==> src/rtl/hyperbus_ctrl.sv <==
// HyperBus transaction controller: turns single-burst native read/write requests into
// CA / initial-latency / data phases on a 16-bit-per-cycle DDR PHY abstraction.
module hyperbus_ctrl #(
   parameter int HBUS_ADDR_WIDTH = 32,
   parameter int HBUS_DATA_WIDTH = 16,
   parameter int BURST_WORDS     = 2,
   parameter int LATENCY         = 6,
   parameter int TCSH            = 2,
   parameter int TIMEOUT         = 64
) (
   input  logic                       hbus_clk,
   input  logic                       hbus_rst,
   input  logic [HBUS_ADDR_WIDTH-1:0] hbus_adr_i,
   input  logic [HBUS_DATA_WIDTH-1:0] hbus_dat_i,
   output logic [HBUS_DATA_WIDTH-1:0] hbus_dat_o,
   input  logic                       hbus_rrq,
   input  logic                       hbus_wrq,
   output logic                       hbus_ready,
   output logic                       hbus_valid,
   output logic                       hbus_busy,
   output logic                       hbus_err,
   output logic                       hb_cs_n,
   output logic                       hb_ck_en,
   output logic [15:0]                hb_dq_o,
   output logic                       hb_dq_oe,
   input  logic [15:0]                hb_dq_i,
   output logic [1:0]                 hb_rwds_o,
   output logic                       hb_rwds_oe,
   input  logic [1:0]                 hb_rwds_i,
   output logic [2:0]                 fsm_state
);

   // Handshake: hbus_ready=1 means hbus_dat_i is consumed at the closing edge of that cycle;
   // hbus_valid=1 means hbus_dat_o holds a read word for that cycle only. Neither can be stalled.

   typedef enum logic [2:0] {IDLE, CA, LAT, XFER, CSH} state_t;

   localparam int TW = $clog2(TIMEOUT + 1);
   localparam logic [7:0]    BW       = 8'(BURST_WORDS);
   localparam logic [7:0]    BW_LAST  = 8'(BURST_WORDS - 1);
   localparam logic [7:0]    LAT_ONE  = 8'(LATENCY);
   localparam logic [7:0]    LAT_DBL  = 8'(2 * LATENCY);
   localparam logic [7:0]    CSH_LAST = 8'(TCSH - 1);
   localparam logic [TW-1:0] TO_LAST  = TW'(TIMEOUT - 1);

   state_t              state, state_d;
   logic [7:0]          cnt, cnt_d;
   logic [7:0]          wcnt, wcnt_d;
   logic [TW-1:0]       tcnt, tcnt_d;
   logic [7:0]          lat_n, lat_n_d;
   logic                rw_q, rw_d;
   logic [31:0]         ca_lo, ca_lo_d;
   logic                cs_n_d, ck_en_d, dq_oe_d, rwds_oe_d;
   logic                ready_d, valid_d, busy_d, err_d;
   logic [15:0]         dq_o_d;
   logic [1:0]          rwds_o_d;
   logic [HBUS_DATA_WIDTH-1:0] dat_o_d;
   logic [47:0]         ca_full;
   logic                strobe;

   function automatic logic [47:0] build_ca(input logic rw, input logic [31:0] adr);
      return {rw, 1'b0, 1'b1, adr[31:3], 13'd0, adr[2:0]};
   endfunction

   assign ca_full   = build_ca(hbus_rrq, hbus_adr_i);
   assign strobe    = (hb_rwds_i == 2'b10);
   assign fsm_state = state;

   always_ff @(posedge hbus_clk or posedge hbus_rst) begin
      if (hbus_rst) begin
         state      <= IDLE;
         cnt        <= 8'd0;
         wcnt       <= 8'd0;
         tcnt       <= '0;
         lat_n      <= LAT_ONE;
         rw_q       <= 1'b0;
         ca_lo      <= 32'd0;
         hb_cs_n    <= 1'b1;
         hb_ck_en   <= 1'b0;
         hb_dq_o    <= 16'd0;
         hb_dq_oe   <= 1'b0;
         hb_rwds_o  <= 2'b00;
         hb_rwds_oe <= 1'b0;
         hbus_ready <= 1'b0;
         hbus_valid <= 1'b0;
         hbus_busy  <= 1'b0;
         hbus_err   <= 1'b0;
         hbus_dat_o <= '0;
      end else begin
         state      <= state_d;
         cnt        <= cnt_d;
         wcnt       <= wcnt_d;
         tcnt       <= tcnt_d;
         lat_n      <= lat_n_d;
         rw_q       <= rw_d;
         ca_lo      <= ca_lo_d;
         hb_cs_n    <= cs_n_d;
         hb_ck_en   <= ck_en_d;
         hb_dq_o    <= dq_o_d;
         hb_dq_oe   <= dq_oe_d;
         hb_rwds_o  <= rwds_o_d;
         hb_rwds_oe <= rwds_oe_d;
         hbus_ready <= ready_d;
         hbus_valid <= valid_d;
         hbus_busy  <= busy_d;
         hbus_err   <= err_d;
         hbus_dat_o <= dat_o_d;
      end
   end

   always_comb begin
      state_d = state;
      case (state)
         IDLE: if (hbus_rrq || hbus_wrq) state_d = CA;
         CA:   if (cnt == 8'd2) state_d = LAT;
         LAT:  if (cnt == lat_n - 8'd1) state_d = XFER;
         XFER: begin
            if (rw_q) begin
               if (strobe && wcnt == BW_LAST) state_d = CSH;
               else if (!strobe && tcnt == TO_LAST) state_d = CSH;
            end else if (wcnt == BW) begin
               state_d = CSH;
            end
         end
         CSH:  if (cnt == CSH_LAST) state_d = IDLE;
         default: state_d = IDLE;
      endcase
   end

   always_comb begin
      cnt_d     = (state_d == state) ? cnt + 8'd1 : 8'd0;
      wcnt_d    = 8'd0;
      tcnt_d    = '0;
      lat_n_d   = lat_n;
      rw_d      = rw_q;
      ca_lo_d   = ca_lo;
      cs_n_d    = 1'b1;
      ck_en_d   = 1'b0;
      busy_d    = (state_d != IDLE);
      dq_o_d    = hb_dq_o;
      dq_oe_d   = 1'b0;
      rwds_o_d  = 2'b00;
      rwds_oe_d = 1'b0;
      valid_d   = 1'b0;
      err_d     = 1'b0;
      dat_o_d   = hbus_dat_o;
      if (state_d inside {CA, LAT, XFER}) begin
         cs_n_d  = 1'b0;
         ck_en_d = 1'b1;
      end
      case (state)
         IDLE: begin
            if (state_d == CA) begin
               rw_d    = hbus_rrq;
               ca_lo_d = ca_full[31:0];
               dq_o_d  = ca_full[47:32];
            end
         end
         CA: begin
            dq_o_d = (cnt == 8'd0) ? ca_lo[31:16] : ca_lo[15:0];
            // Only the last CA cycle's RWDS decides whether the device wants double latency.
            if (cnt == 8'd2) lat_n_d = hb_rwds_i[1] ? LAT_DBL : LAT_ONE;
         end
         XFER: begin
            if (rw_q) begin
               wcnt_d  = wcnt + {7'd0, strobe};
               tcnt_d  = strobe ? '0 : tcnt + TW'(1);
               valid_d = strobe;
               err_d   = !strobe && (tcnt == TO_LAST);
               if (strobe) dat_o_d = hb_dq_i;
            end else begin
               wcnt_d    = wcnt + {7'd0, hbus_ready};
               dq_oe_d   = (state_d == XFER) && (hb_dq_oe || hbus_ready);
               rwds_oe_d = dq_oe_d;
               if (hbus_ready) dq_o_d = hbus_dat_i;
            end
         end
         default: ;
      endcase
      if (state_d == CA) dq_oe_d = 1'b1;
      ready_d = (state_d == XFER) && !rw_d && (wcnt_d < BW);
   end

endmodule

==> config.mk <==
export PLATFORM = ihp-sg13g2
export DESIGN_NAME = hyperbus_ctrl
export DESIGN_NICKNAME = d
export VERILOG_FILES = /design/src/rtl/hyperbus_ctrl.sv
export SDC_FILE = /design/constraint.sdc
export NUM_CORES = 1
export LEC_CHECK = 0
export BUFFER_PORTS_ARGS = -buffer_cell sg13g2_buf_4
export CAP_MARGIN = 20
export CORE_ASPECT_RATIO = 1.4
export CORE_UTILIZATION = 58
export DETAILED_ROUTE_END_ITERATION = 7
export PLACE_DENSITY = 0.87
export SLEW_MARGIN = 20
export SYNTH_ARGS = -nofsm -noshare
export SYNTH_HDL_FRONTEND = slang
export SYNTH_SLANG_ARGS = --single-unit
==> constraint.sdc <==
create_clock -name hbus_clk -period 3.3 [get_ports hbus_clk]
set_input_delay 0.165 -clock hbus_clk [delete_from_list [all_inputs] [get_ports hbus_clk]]
set_output_delay 0.165 -clock hbus_clk [all_outputs]
set_load 0.01 [all_outputs]
==> metrics.md, run 1 <==
| Metric | Value |
|---|---|
| Ant. Diodes | 0 |
| Gpl congestion | 0.557 |
| Core footprint | 12600 um^2 |
| Leak | 260 nW |
| Switching Share | 0.254 |
| Final Skew | 0.00863 ns |
| Initial antenna violation count | 0 |
| Synth cell types | 33 |
| VDD IR max | 5.72 mV |
| Clock Power Share | 0.158 |
| Placed insts | 495 |
| Highest clock rate | 581 MHz |
| Worst slew margin | 0.848 |
| # Taps | 0 |
| Root buffer cell | buf_4 |
| Synthesized flop and latch total | 88 |
| RSZ-0062 raised after global routing | no |
| Placed cell areas | 9160 um^2 |
| Maxcap violations | 0 |
| Post-synth top area share | 0.577 |
| Min-delay worst type | in -> reg |
| DRT Pass-1 Iters | 4 |
| Number of nets in the layout | 597 |
| Clock transition at path regs | 0.04 ns |
| Largest net degree at the start of global routing | 17 |
| Power density over the cells | 414 nW/um^2 |
| Worst path required time | 3.50 ns |
| CTS tree | done |
| Startpoint types | flip-flop |
| Share of layout cells above drive strength 1 | 0.255 |
| Sinks on Clock Net | 88 |
| H-tree lvl count | 4 |
| Initial Utilization | 0.591 |
| WS Path Type | reg -> reg |
| Clock Latency Late Sink | 0.34 ns |
| Design area | 9810 um^2 |
| Clk buf depth | 2 |
| Final count of hold timing violations | 0 |
| Comb power frac | 0.309 |
| Seq pwr share | 0.533 |
| Crit end category | flip-flop |
| Final Setup Violations | 0 |
| Worst-Margin Slew | 0.380 ns |
| Fin worst setup slack | 1.58 ns |
| Postcts setup bufs | 0 |
| Switching pwr | 1.03 mW |
| DRT Wirelength | 16200 um |
| DP Worst Slack | 1.64 ns |
| Fin cells | 533 |
| Post_cts resized | 0 |
| Area growth, synth to finish | 31.4% |
| GRT Util Overall | 0.0988 |
| P_int | 3.03 mW |
| Leading area contributor after synthesis | dfrbpq_1 |
| Commonest non-fill, non-tap cell in the layout | buf_4 |
| Status | complete, but fails checks |
| Vias/cell | 6.41 |
| Tcrit/Tclk final | 0.521 |
| Fillers | 494 |
| FP Rows | 35 |
| Commonest cells after routing, fill and taps aside | buf_4 (113), dfrbpq_1 (88), mux2_1 (40), buf_1 (36), nor2_1 (35) |
| Fin crit period | 1.72 ns |
| Post-detail-place hpwl | 12400 um |
| Prevailing post-synth register cell | dfrbpq_1 |
| Vias in the first global route | 3415 |
| Max-fanout violation count | 1 |
| Post-CTS Hold Fix Bufs | 0 |
| Vias | 3418 |
| # DRC | 0 |
| Syn_area_per_cell | 20.3 um^2 |
| Critical path peak fanout | 8 |
| Io pins | 115 |
| Total power | 4.06 mW |
| YS warnings | 1 |
| Cell count after synthesis | 368 |
| Die area | 22200 um^2 |
| Post-synthesis sequential area ratio | 0.577 |
| First-pass GRT wire length | 24300 um |
| Gr ovfl total | 0 |
| Routed Antenna Nets | 0 |
| DR iter-0 viols | 191 |
| CTS Buf Count | 17 |
| WL/cell | 30.4 um |
| Die Height | 169 um |
| Data arrival time of the critical path | 1.92 ns |
| Die W | 131 um |
| Failing checks | fanout limit |
| Fin. max-slew vios | 0 |
| Port Buffers | 112 |
| Final TNS setup | 0 ns |
| Synth top area cells | dfrbpq_1 (58%), mux2_1 (9.7%), nor2_1 (3.4%) |
| Synth Cell Area | 7470 um^2 |
==> stage by stage <==
stage | utilization | hold WS, ns
global placement | 0.725 | 0.296
global route | 0.776 | 0.00114
finish | 0.776 | 0.0242
detailed placement | 0.725 | 0.299
floorplan | - | 0.281
CTS | 0.760 | 0.00666
==> power groups by stage <==
| stage | logic [mW] | registers [mW] | clock network (mW) |
|---|---|---|---|
| floorplan | 0.688 | 2.17 | 0 |
| global placement | 1.17 | 2.16 | 0 |
| detailed placement | 1.22 | 2.17 | 0 |
| CTS | 1.23 | 2.16 | 0.648 |
| global route | 1.36 | 2.19 | 0.692 |
| finish | 1.26 | 2.16 | 0.644 |
==> critical path: stages, from the launching register on <==
cell and delay, ns:
dfrbpq_1 0.20, buf_1 0.13, nor3_2 0.14, nand2b_1 0.17, a21oi_1 0.35, buf_1 0.24
buf_1 0.21, nor2_1 0.07, a21oi_1 0.09
==> worst paths after layout <==
| kind | start | depth (start not counted) | to | slack, ns |
|---|---|---|---|---|
| hold reg to reg | hb_dq_o[10] | 2 | hb_dq_o[10] | 0.31 |
| min in group asynchronous | hbus_rst | 2 | wcnt[3] | 0.18 |
| setup reg to reg | fsm_state[0] | 8 | hb_dq_o[6] | 1.58 |
| hold / removal | hbus_adr_i[14] | 2 | ca_lo[27] | 0.02 |
| max in group asynchronous | hbus_rst | 6 | ca_lo[28] | 2.21 |
| setup / recovery | fsm_state[0] | 8 | hb_dq_o[6] | 1.58 |
==> synth_stat cells, drive strengths merged, types with 7 or more instances <==
cell type / count
a221oi: 12
nand3: 15
nand2: 15
dfrbpq: 88
xor2: 16
nand2b: 10
and3: 15
buf: 22
inv: 7
mux2: 40
a21oi: 17
nor2: 36
nand4: 9
nor2b: 9
nor4: 8
nor3: 15
==> routing by layer <==
metal	vias up	share of wire	wire length [um]	global-route usage
Metal5	-	0	0	0
Metal1	1700	-	-	-
Metal3	78	0.39	6300	0.138
Metal4	0	0.025	398	0
Metal2	1640	0.59	9520	0.276
==> cells by family (layout without fill, tap and decap cells) <==
| family | Yosys count | in the layout | share of synthesized area |
|---|---|---|---|
| AND/OR/NAND/NOR | 150 | 150 | 0.194 |
| buffers and inverters | 29 | 193 | 0.0313 |
| XOR/XNOR | 21 | 21 | 0.0408 |
| multiplexers | 40 | 40 | 0.0972 |
| flip-flops | 88 | 88 | 0.577 |
| other | 1 | 2 | 0.000972 |
| AO/OA/AOI/OAI | 39 | 39 | 0.0586 |
==> layout make-up <==
type / instances / area (um^2) / share of cell area
Clock buffer: 17 / 392 / 0.0399
Clock inverter: 8 / 43.5 / 0.00444
Inverter: 7 / 38.1 / 0.00388
Multi-Input combinational cell: 250 / 2910 / 0.297
Sequential cell: 88 / 4310 / 0.439
Tie cell: 2 / 14.5 / 0.00148
Timing Repair Buffer: 161 / 2100 / 0.214
==> registers in the layout (all words and copies together), names as in the netlist <==
name and flops:
ca_lo 19, cnt 8, fsm_state 3, hb_ck_en 1, hb_cs_n 1, hb_dq_o 16
hb_dq_oe 1, hb_rwds_oe 1, hbus_busy 1, hbus_dat_o 16, hbus_err 1, hbus_ready 1
hbus_valid 1, lat_n 2, rw_q 1, tcnt 7, wcnt 8
Note: power is estimated with default switching activity, not from simulation.
==> run 2, diff against run 1 <==
- CORE_UTILIZATION: 58 -> 53
- PLACE_DENSITY: 0.87 -> 0.8
- clock period: 3.3 -> 1.6 ns (I/O delays scaled with it)
==> run 2 against run 1 <==
Against the previous run:
- the flow still finishes with violations (fanout limit)
- register-to-register slack lost 1.4 ns
- hold slack gained 0.0015 ns
- die area grew 7.2%
- clock power grew 100%
- clock skew shrank 0.0059 ns
- sequential cell count is the same
- wire length grew 0.75%
- combinational power grew 110%
- critical path type unchanged
- highest routed layer unchanged
==> metrics.md, run 2 (synthesized netlist as in run 1, its figures left out) <==
| Metric | Value |
|---|---|
| Status | complete, but fails checks |
| Failing checks | fanout limit |
| Slowest CP cell | nor4_2 |
| # DRC | 0 |
| Routed wire length on Metal3 | 6270 um |
| Worst slew margin | 0.872 |
| Gpl congestion | 0.569 |
| Maxcap violations | 0 |
| DRT Wirelength | 16300 um |
| Register with the highest flop count | ca_lo |
| Clk buf depth | 2 |
| Fillers | 518 |
| Io pins | 115 |
| Port Buffers | 112 |
| Core footprint | 13600 um^2 |
| FP Rows | 36 |
| First-pass GRT wire length | 25300 um |
| Tcrit/Tclk final | 0.871 |
| Worst path required time | 1.80 ns |
| Comb power frac | 0.312 |
| Critical path peak fanout | 8 |
| Die Height | 175 um |
| Largest net degree at the start of global routing | 17 |
| Min-delay worst type | in -> reg |
| Startpoint types | flip-flop |
| CTS tree | done |
| Power density over the cells | 814 nW/um^2 |
| Die area | 23700 um^2 |
| Fin crit period | 1.39 ns |
| Vias | 3490 |
| WS Path Type | reg -> reg |
| RSZ-0062 raised after global routing | no |
| R2R Path End | hb_dq_o[3] |
| Post-detail-place hpwl | 12300 um |
| Final Setup Violations | 0 |
| WL/cell | 28.8 um |
| Number of nets in the layout | 632 |
| Hold endpoint | hb_dq_o[10] |
| Final count of hold timing violations | 0 |
| Switching pwr | 2.11 mW |
| DR iter-0 viols | 232 |
| Clock Power Share | 0.155 |
| Max-fanout violation count | 1 |
| Placed cell areas | 9210 um^2 |
| Hold Startpoint | hbus_adr_i[29] |
| DRT Pass-1 Iters | 4 |
| Commonest non-fill, non-tap cell in the layout | buf_4 |
| Initial antenna violation count | 0 |
| Root buffer cell | buf_4 |
| Die W | 135 um |
| Worst path cell trace | nor2b_1, nand2_1, nor4_2, buf_2, a221oi_1, a21oi_1 |
| Gr ovfl total | 0 |
| Reg2reg path depth | 6 |
| Switching Share | 0.250 |
| R2R Path Start | fsm_state[0] |
| Total power | 8.44 mW |
| Fin. max-slew vios | 0 |
| R2r setup slk | 0.21 ns |
| GRT Util Overall | 0.0973 |
| Final TNS setup | 0 ns |
| Design area | 10400 um^2 |
| Share of layout cells above drive strength 1 | 0.248 |
| Highest clock rate | 717 MHz |
| Crit end category | flip-flop |
| Vias in the first global route | 3546 |
| Max incr delay on CP | 0.28 ns |
| # Taps | 0 |
| H-tree lvl count | 4 |
| Hold Crit Depth | 3 |
| Vias/cell | 6.14 |
| Initial Utilization | 0.550 |
| Fin worst setup slack | 0.206 ns |
| Largest register FFs | 19 |
| Commonest cells after routing, fill and taps aside | buf_4 (115), dfrbpq_1 (88), dlygate4sd3_1 (45), mux2_1 (40) |
| Data arrival time of the critical path | 1.59 ns |
| Ant. Diodes | 0 |
| P_int | 6.33 mW |
| Top flop regs | ca_lo (19), hb_dq_o (16), hbus_dat_o (16) |
| Seq pwr share | 0.533 |
| Leak | 300 nW |
| VDD IR max | 10.7 mV |
| Area growth, synth to finish | 39.0% |
| Final Skew | 0.00274 ns |
| CTS Buf Count | 17 |
| Metal4 wire length | 734 um |
| DP Worst Slack | 0.257 ns |
| Worst-Margin Slew | 0.322 ns |
| Routed Antenna Nets | 0 |
| DRT Metal2 WL | 9330 um |
| Sinks on Clock Net | 88 |
| Clock transition at path regs | 0.03 ns |
| Clock Latency Late Sink | 0.33 ns |
==> run 2: final cells by class <==
cell class	instances	area (um^2)	share of cell area
Inverter	7	39.9	0.00385
Sequential cell	88	4310	0.415
Multi-Input combinational cell	250	2910	0.281
Clock buffer	17	392	0.0378
Timing Repair Buffer	196	2660	0.257
Clock inverter	8	43.5	0.00420
Tie cell	2	14.5	0.00140
==> run 2: worst max path at each step <==
stage,startpoint,to,slack [ns],cells past startpoint
2_1_floorplan,fsm_state[2],hbus_dat_o[0],0.43,4
3_3_place_gp,fsm_state[1],hb_dq_o[8],0.33,7
3_5_place_dp,fsm_state[0],hb_dq_o[3],0.26,6
4_1_cts,cnt[4],hb_dq_o[6],0.25,5
5_1_grt,fsm_state[0],hb_dq_o[6],0.10,6
6_report,fsm_state[0],hb_dq_o[3],0.21,6
==> run 2: power by group through the flow <==
stage,registers [mW],clock network [mW],logic [mW]
5_1_grt,4.57,1.42,2.87
6_report,4.50,1.31,2.63
3_5_place_dp,4.52,0,2.51
3_3_place_gp,4.50,0,2.43
4_1_cts,4.49,1.33,2.61
2_1_floorplan,4.47,0,1.42
==> run 2: worst max-delay path, delay by kind of cell, from the launching register on <==
| kind | cells | cell delay (ns) |
|---|---|---|
| buf+inv | 1 | 0.20 |
| compound gates | 2 | 0.21 |
| flops | 1 | 0.27 |
| simple gates | 3 | 0.58 |
==> run 2: metal layers <==
| metal | up-vias | GRT usage | share of wire |
|---|---|---|---|
| Metal1 | 1775 | - | - |
| Metal4 | 0 | 0.00115 | 0.045 |
| Metal5 | - | 0 | 0 |
| Metal3 | 105 | 0.128 | 0.38 |
| Metal2 | 1610 | 0.275 | 0.57 |
==> run 2: through the flow <==
stage           util  hold slack (ns)  cells
3_3_place_gp   0.678            0.274    498
5_1_grt        0.764          0.00924    568
3_5_place_dp   0.678            0.275    498
4_1_cts        0.764          0.00189    568
2_1_floorplan      -            0.209    369
6_report       0.764           0.0257    568
==> run 2: timing repair <==
action	CTS	global route
hold buffers	45	0
setup buffers	0	0
resized for setup	0	0
hold endpoints to repair	47	0
==> run 3, diff against run 2 <==
- BUFFER_PORTS_ARGS: -buffer_cell sg13g2_buf_4 -> unset
- CORE_UTILIZATION: 53 -> 61
- DONT_BUFFER_PORTS: unset -> 1
- GPL_ROUTABILITY_DRIVEN: unset -> 0
==> run 3 against run 2 <==
Against the previous run:
- the flow still finishes with violations (fanout limit)
- hold slack got worse by 0.025 ns
- register-to-register slack got worse by 0.04 ns
- wire length fell by 2.0%
- global-route usage increased by 0.75 points
- clock-buffer cell count did not move
- die area down 10%
==> metrics.md, run 3 (synthesized netlist as in run 1, its figures left out) <==
| Metric | Value |
|---|---|
| DP Worst Slack | 0.164 ns |
| Post-detail-place hpwl | 10900 um |
| CTS Buf Count | 17 |
| Failing checks | fanout limit |
| DRT Metal2 WL | 9010 um |
| Routed Antenna Nets | 0 |
| Routed wire length on Metal3 | 6100 um |
| Hold Crit Depth | 3 |
| First-pass GRT wire length | 24400 um |
| Crit end category | flip-flop |
| R2R Path Start | fsm_state[0] |
| Peak-usage layer in the global routing report | Metal2 |
| Final Core Density | 0.758 |
| Area growth, synth to finish | 21.5% |
| Highest clock rate | 697 MHz |
| Maxcap violations | 0 |
| Sequential cell area | 4310 um^2 |
| Core footprint | 12000 um^2 |
| Largest register FFs | 19 |
| Hold Startpoint | hbus_dat_i[11] |
| Startpoint types | flip-flop |
| Register with the highest flop count | ca_lo |
| H-tree lvl count | 4 |
| Worst slew margin | 0.870 |
| Clock Latency Late Sink | 0.34 ns |
| Placed cell areas | 7600 um^2 |
| Top flop regs | ca_lo (19), hb_dq_o (16), hbus_dat_o (16) |
| GRT Util Overall | 0.105 |
| WL/cell | 33.6 um |
| Fin worst setup slack | 0.165 ns |
| Status | complete, but fails checks |
| # Taps | 0 |
| Metal2 Usage GRT | 0.282 |
| WS Path Type | reg -> reg |
| Placed insts | 388 |
| DRT Wirelength | 16000 um |
| Initial antenna violation count | 0 |
| Commonest cells after routing, fill and taps aside | dfrbpq_1 (88), dlygate4sd3_1 (63), mux2_1 (40), buf_1 (37), nor2_1 (35) |
| VDD IR max | 7.63 mV |
| Root buffer cell | buf_4 |
| Final count of hold timing violations | 0 |
| Max-fanout violation count | 1 |
| Clock transition at path regs | 0.03 ns |
| Power density over the cells | 873 nW/um^2 |
| Final Skew | 0.00291 ns |
| Metal3 Resource Use GR | 0.140 |
| Worst path required time | 1.81 ns |
| Fin cells | 476 |
| Min-delay worst type | in -> reg |
| Share of layout cells above drive strength 1 | 0.0630 |
| Leak | 258 nW |
| Metal4 wire length | 885 um |
| R2r setup slk | 0.16 ns |
| Vias/cell | 6.79 |
| Final TNS setup | 0 ns |
| Largest net degree at the start of global routing | 17 |
| Fin crit period | 1.44 ns |
| Fillers | 441 |
| Io pins | 115 |
| Sinks on Clock Net | 88 |
| Metal4 usage | 0.0103 |
| Gr ovfl total | 0 |
| Clk buf depth | 2 |
| Commonest non-fill, non-tap cell in the layout | dfrbpq_1 |
| Die Height | 166 um |
| Worst-Margin Slew | 0.325 ns |
| Fin. max-slew vios | 0 |
| Critical path peak fanout | 8 |
| DR iter-0 viols | 209 |
| R2R Path End | cnt[3] |
| Vias | 3234 |
| RSZ-0062 raised after global routing | no |
| FP Rows | 34 |
| Hold endpoint | hb_dq_o[11] |
| Final Setup Violations | 0 |
| Reg2reg path depth | 7 |
| DRT Pass-1 Iters | 4 |
| # DRC | 0 |
| Vias in the first global route | 3267 |
| Die W | 129 um |
| Footprint of the multi-input gates | 2920 um^2 |
| Postcts setup bufs | 0 |
| Data arrival time of the critical path | 1.65 ns |
| Ant. Diodes | 0 |
| Die area | 21300 um^2 |
| CTS tree | done |
| Initial Utilization | 0.624 |
| Port Buffers | 0 |
| Tcrit/Tclk final | 0.897 |
| Design area | 9070 um^2 |
| Number of nets in the layout | 540 |
run 3: cell types whose count changed in the layout (fill, tap and decap cells not counted):
| cell | previous run | this run |
|---|---|---|
| a21oi_1 | 16 | 15 |
| a21oi_2 | 1 | 2 |
| buf_1 | 35 | 37 |
| buf_4 | 115 | 2 |
| buf_8 | 16 | 17 |
| dlygate4sd3_1 | 45 | 63 |
run 3: stage by stage:
step                      total power, mW  hold slack (ns)
after floorplan                      5.89            0.209
after global placement               6.32            0.210
after detailed placement             6.40            0.210
after CTS                            7.85          0.00252
after global routing                 8.29          0.00717
final                                7.92          0.00106
run 3: where the power goes:
part	switching (mW)	internal [mW]	total [mW]
Sequential	0.495	4.13	4.63
Combinational	0.989	0.970	1.96
Clock	0.563	0.769	1.33
Total	2.05	5.87	7.92
run 3: critical path: stages, from the launching register on:
cell and delay, ns:
dfrbpq_1 0.19, buf_1 0.18, nand3b_1 0.18, buf_1 0.15, nor4_1 0.22, o21ai_1 0.13
nand3_1 0.18, nor4_1 0.09
run 3: final cells by class:
| cell class | instances | share of cell area |
|---|---|---|
| inverters | 7 | 0.00440 |
| clock inverters | 8 | 0.00480 |
| multi-input cells | 250 | 0.322 |
| clock buffers | 17 | 0.0432 |
| repair buffers | 104 | 0.149 |
| tie cells | 2 | 0.00160 |
| flip-flops and latches | 88 | 0.475 |
run 3: what timing repair did:
item                                    in CTS  in global routing
endpoints found under the setup margin       0                  3
gates resized for setup                      0                  1
hold endpoints to repair                    55                  0
hold buffers                                63                  0
run 3: worst max-delay path by stage:
stage / startpoint / to / slack [ns] / cells after the start
floorplan: fsm_state[2] / hbus_dat_o[0] / 0.43 / 4
global route: fsm_state[0] / cnt[3] / 0.02 / 7
finish: fsm_state[0] / cnt[3] / 0.16 / 7
global placement: fsm_state[0] / cnt[2] / 0.23 / 7
CTS: fsm_state[0] / hb_dq_o[10] / 0.15 / 8
detailed placement: fsm_state[0] / hb_dq_o[10] / 0.16 / 8
run 3: layer usage:
| metal | up-vias | part of all wire |
|---|---|---|
| Metal5 | - | 0.00062 |
| Metal4 | 4 | 0.055 |
| Metal3 | 118 | 0.38 |
| Metal2 | 1526 | 0.56 |
| Metal1 | 1586 | - |
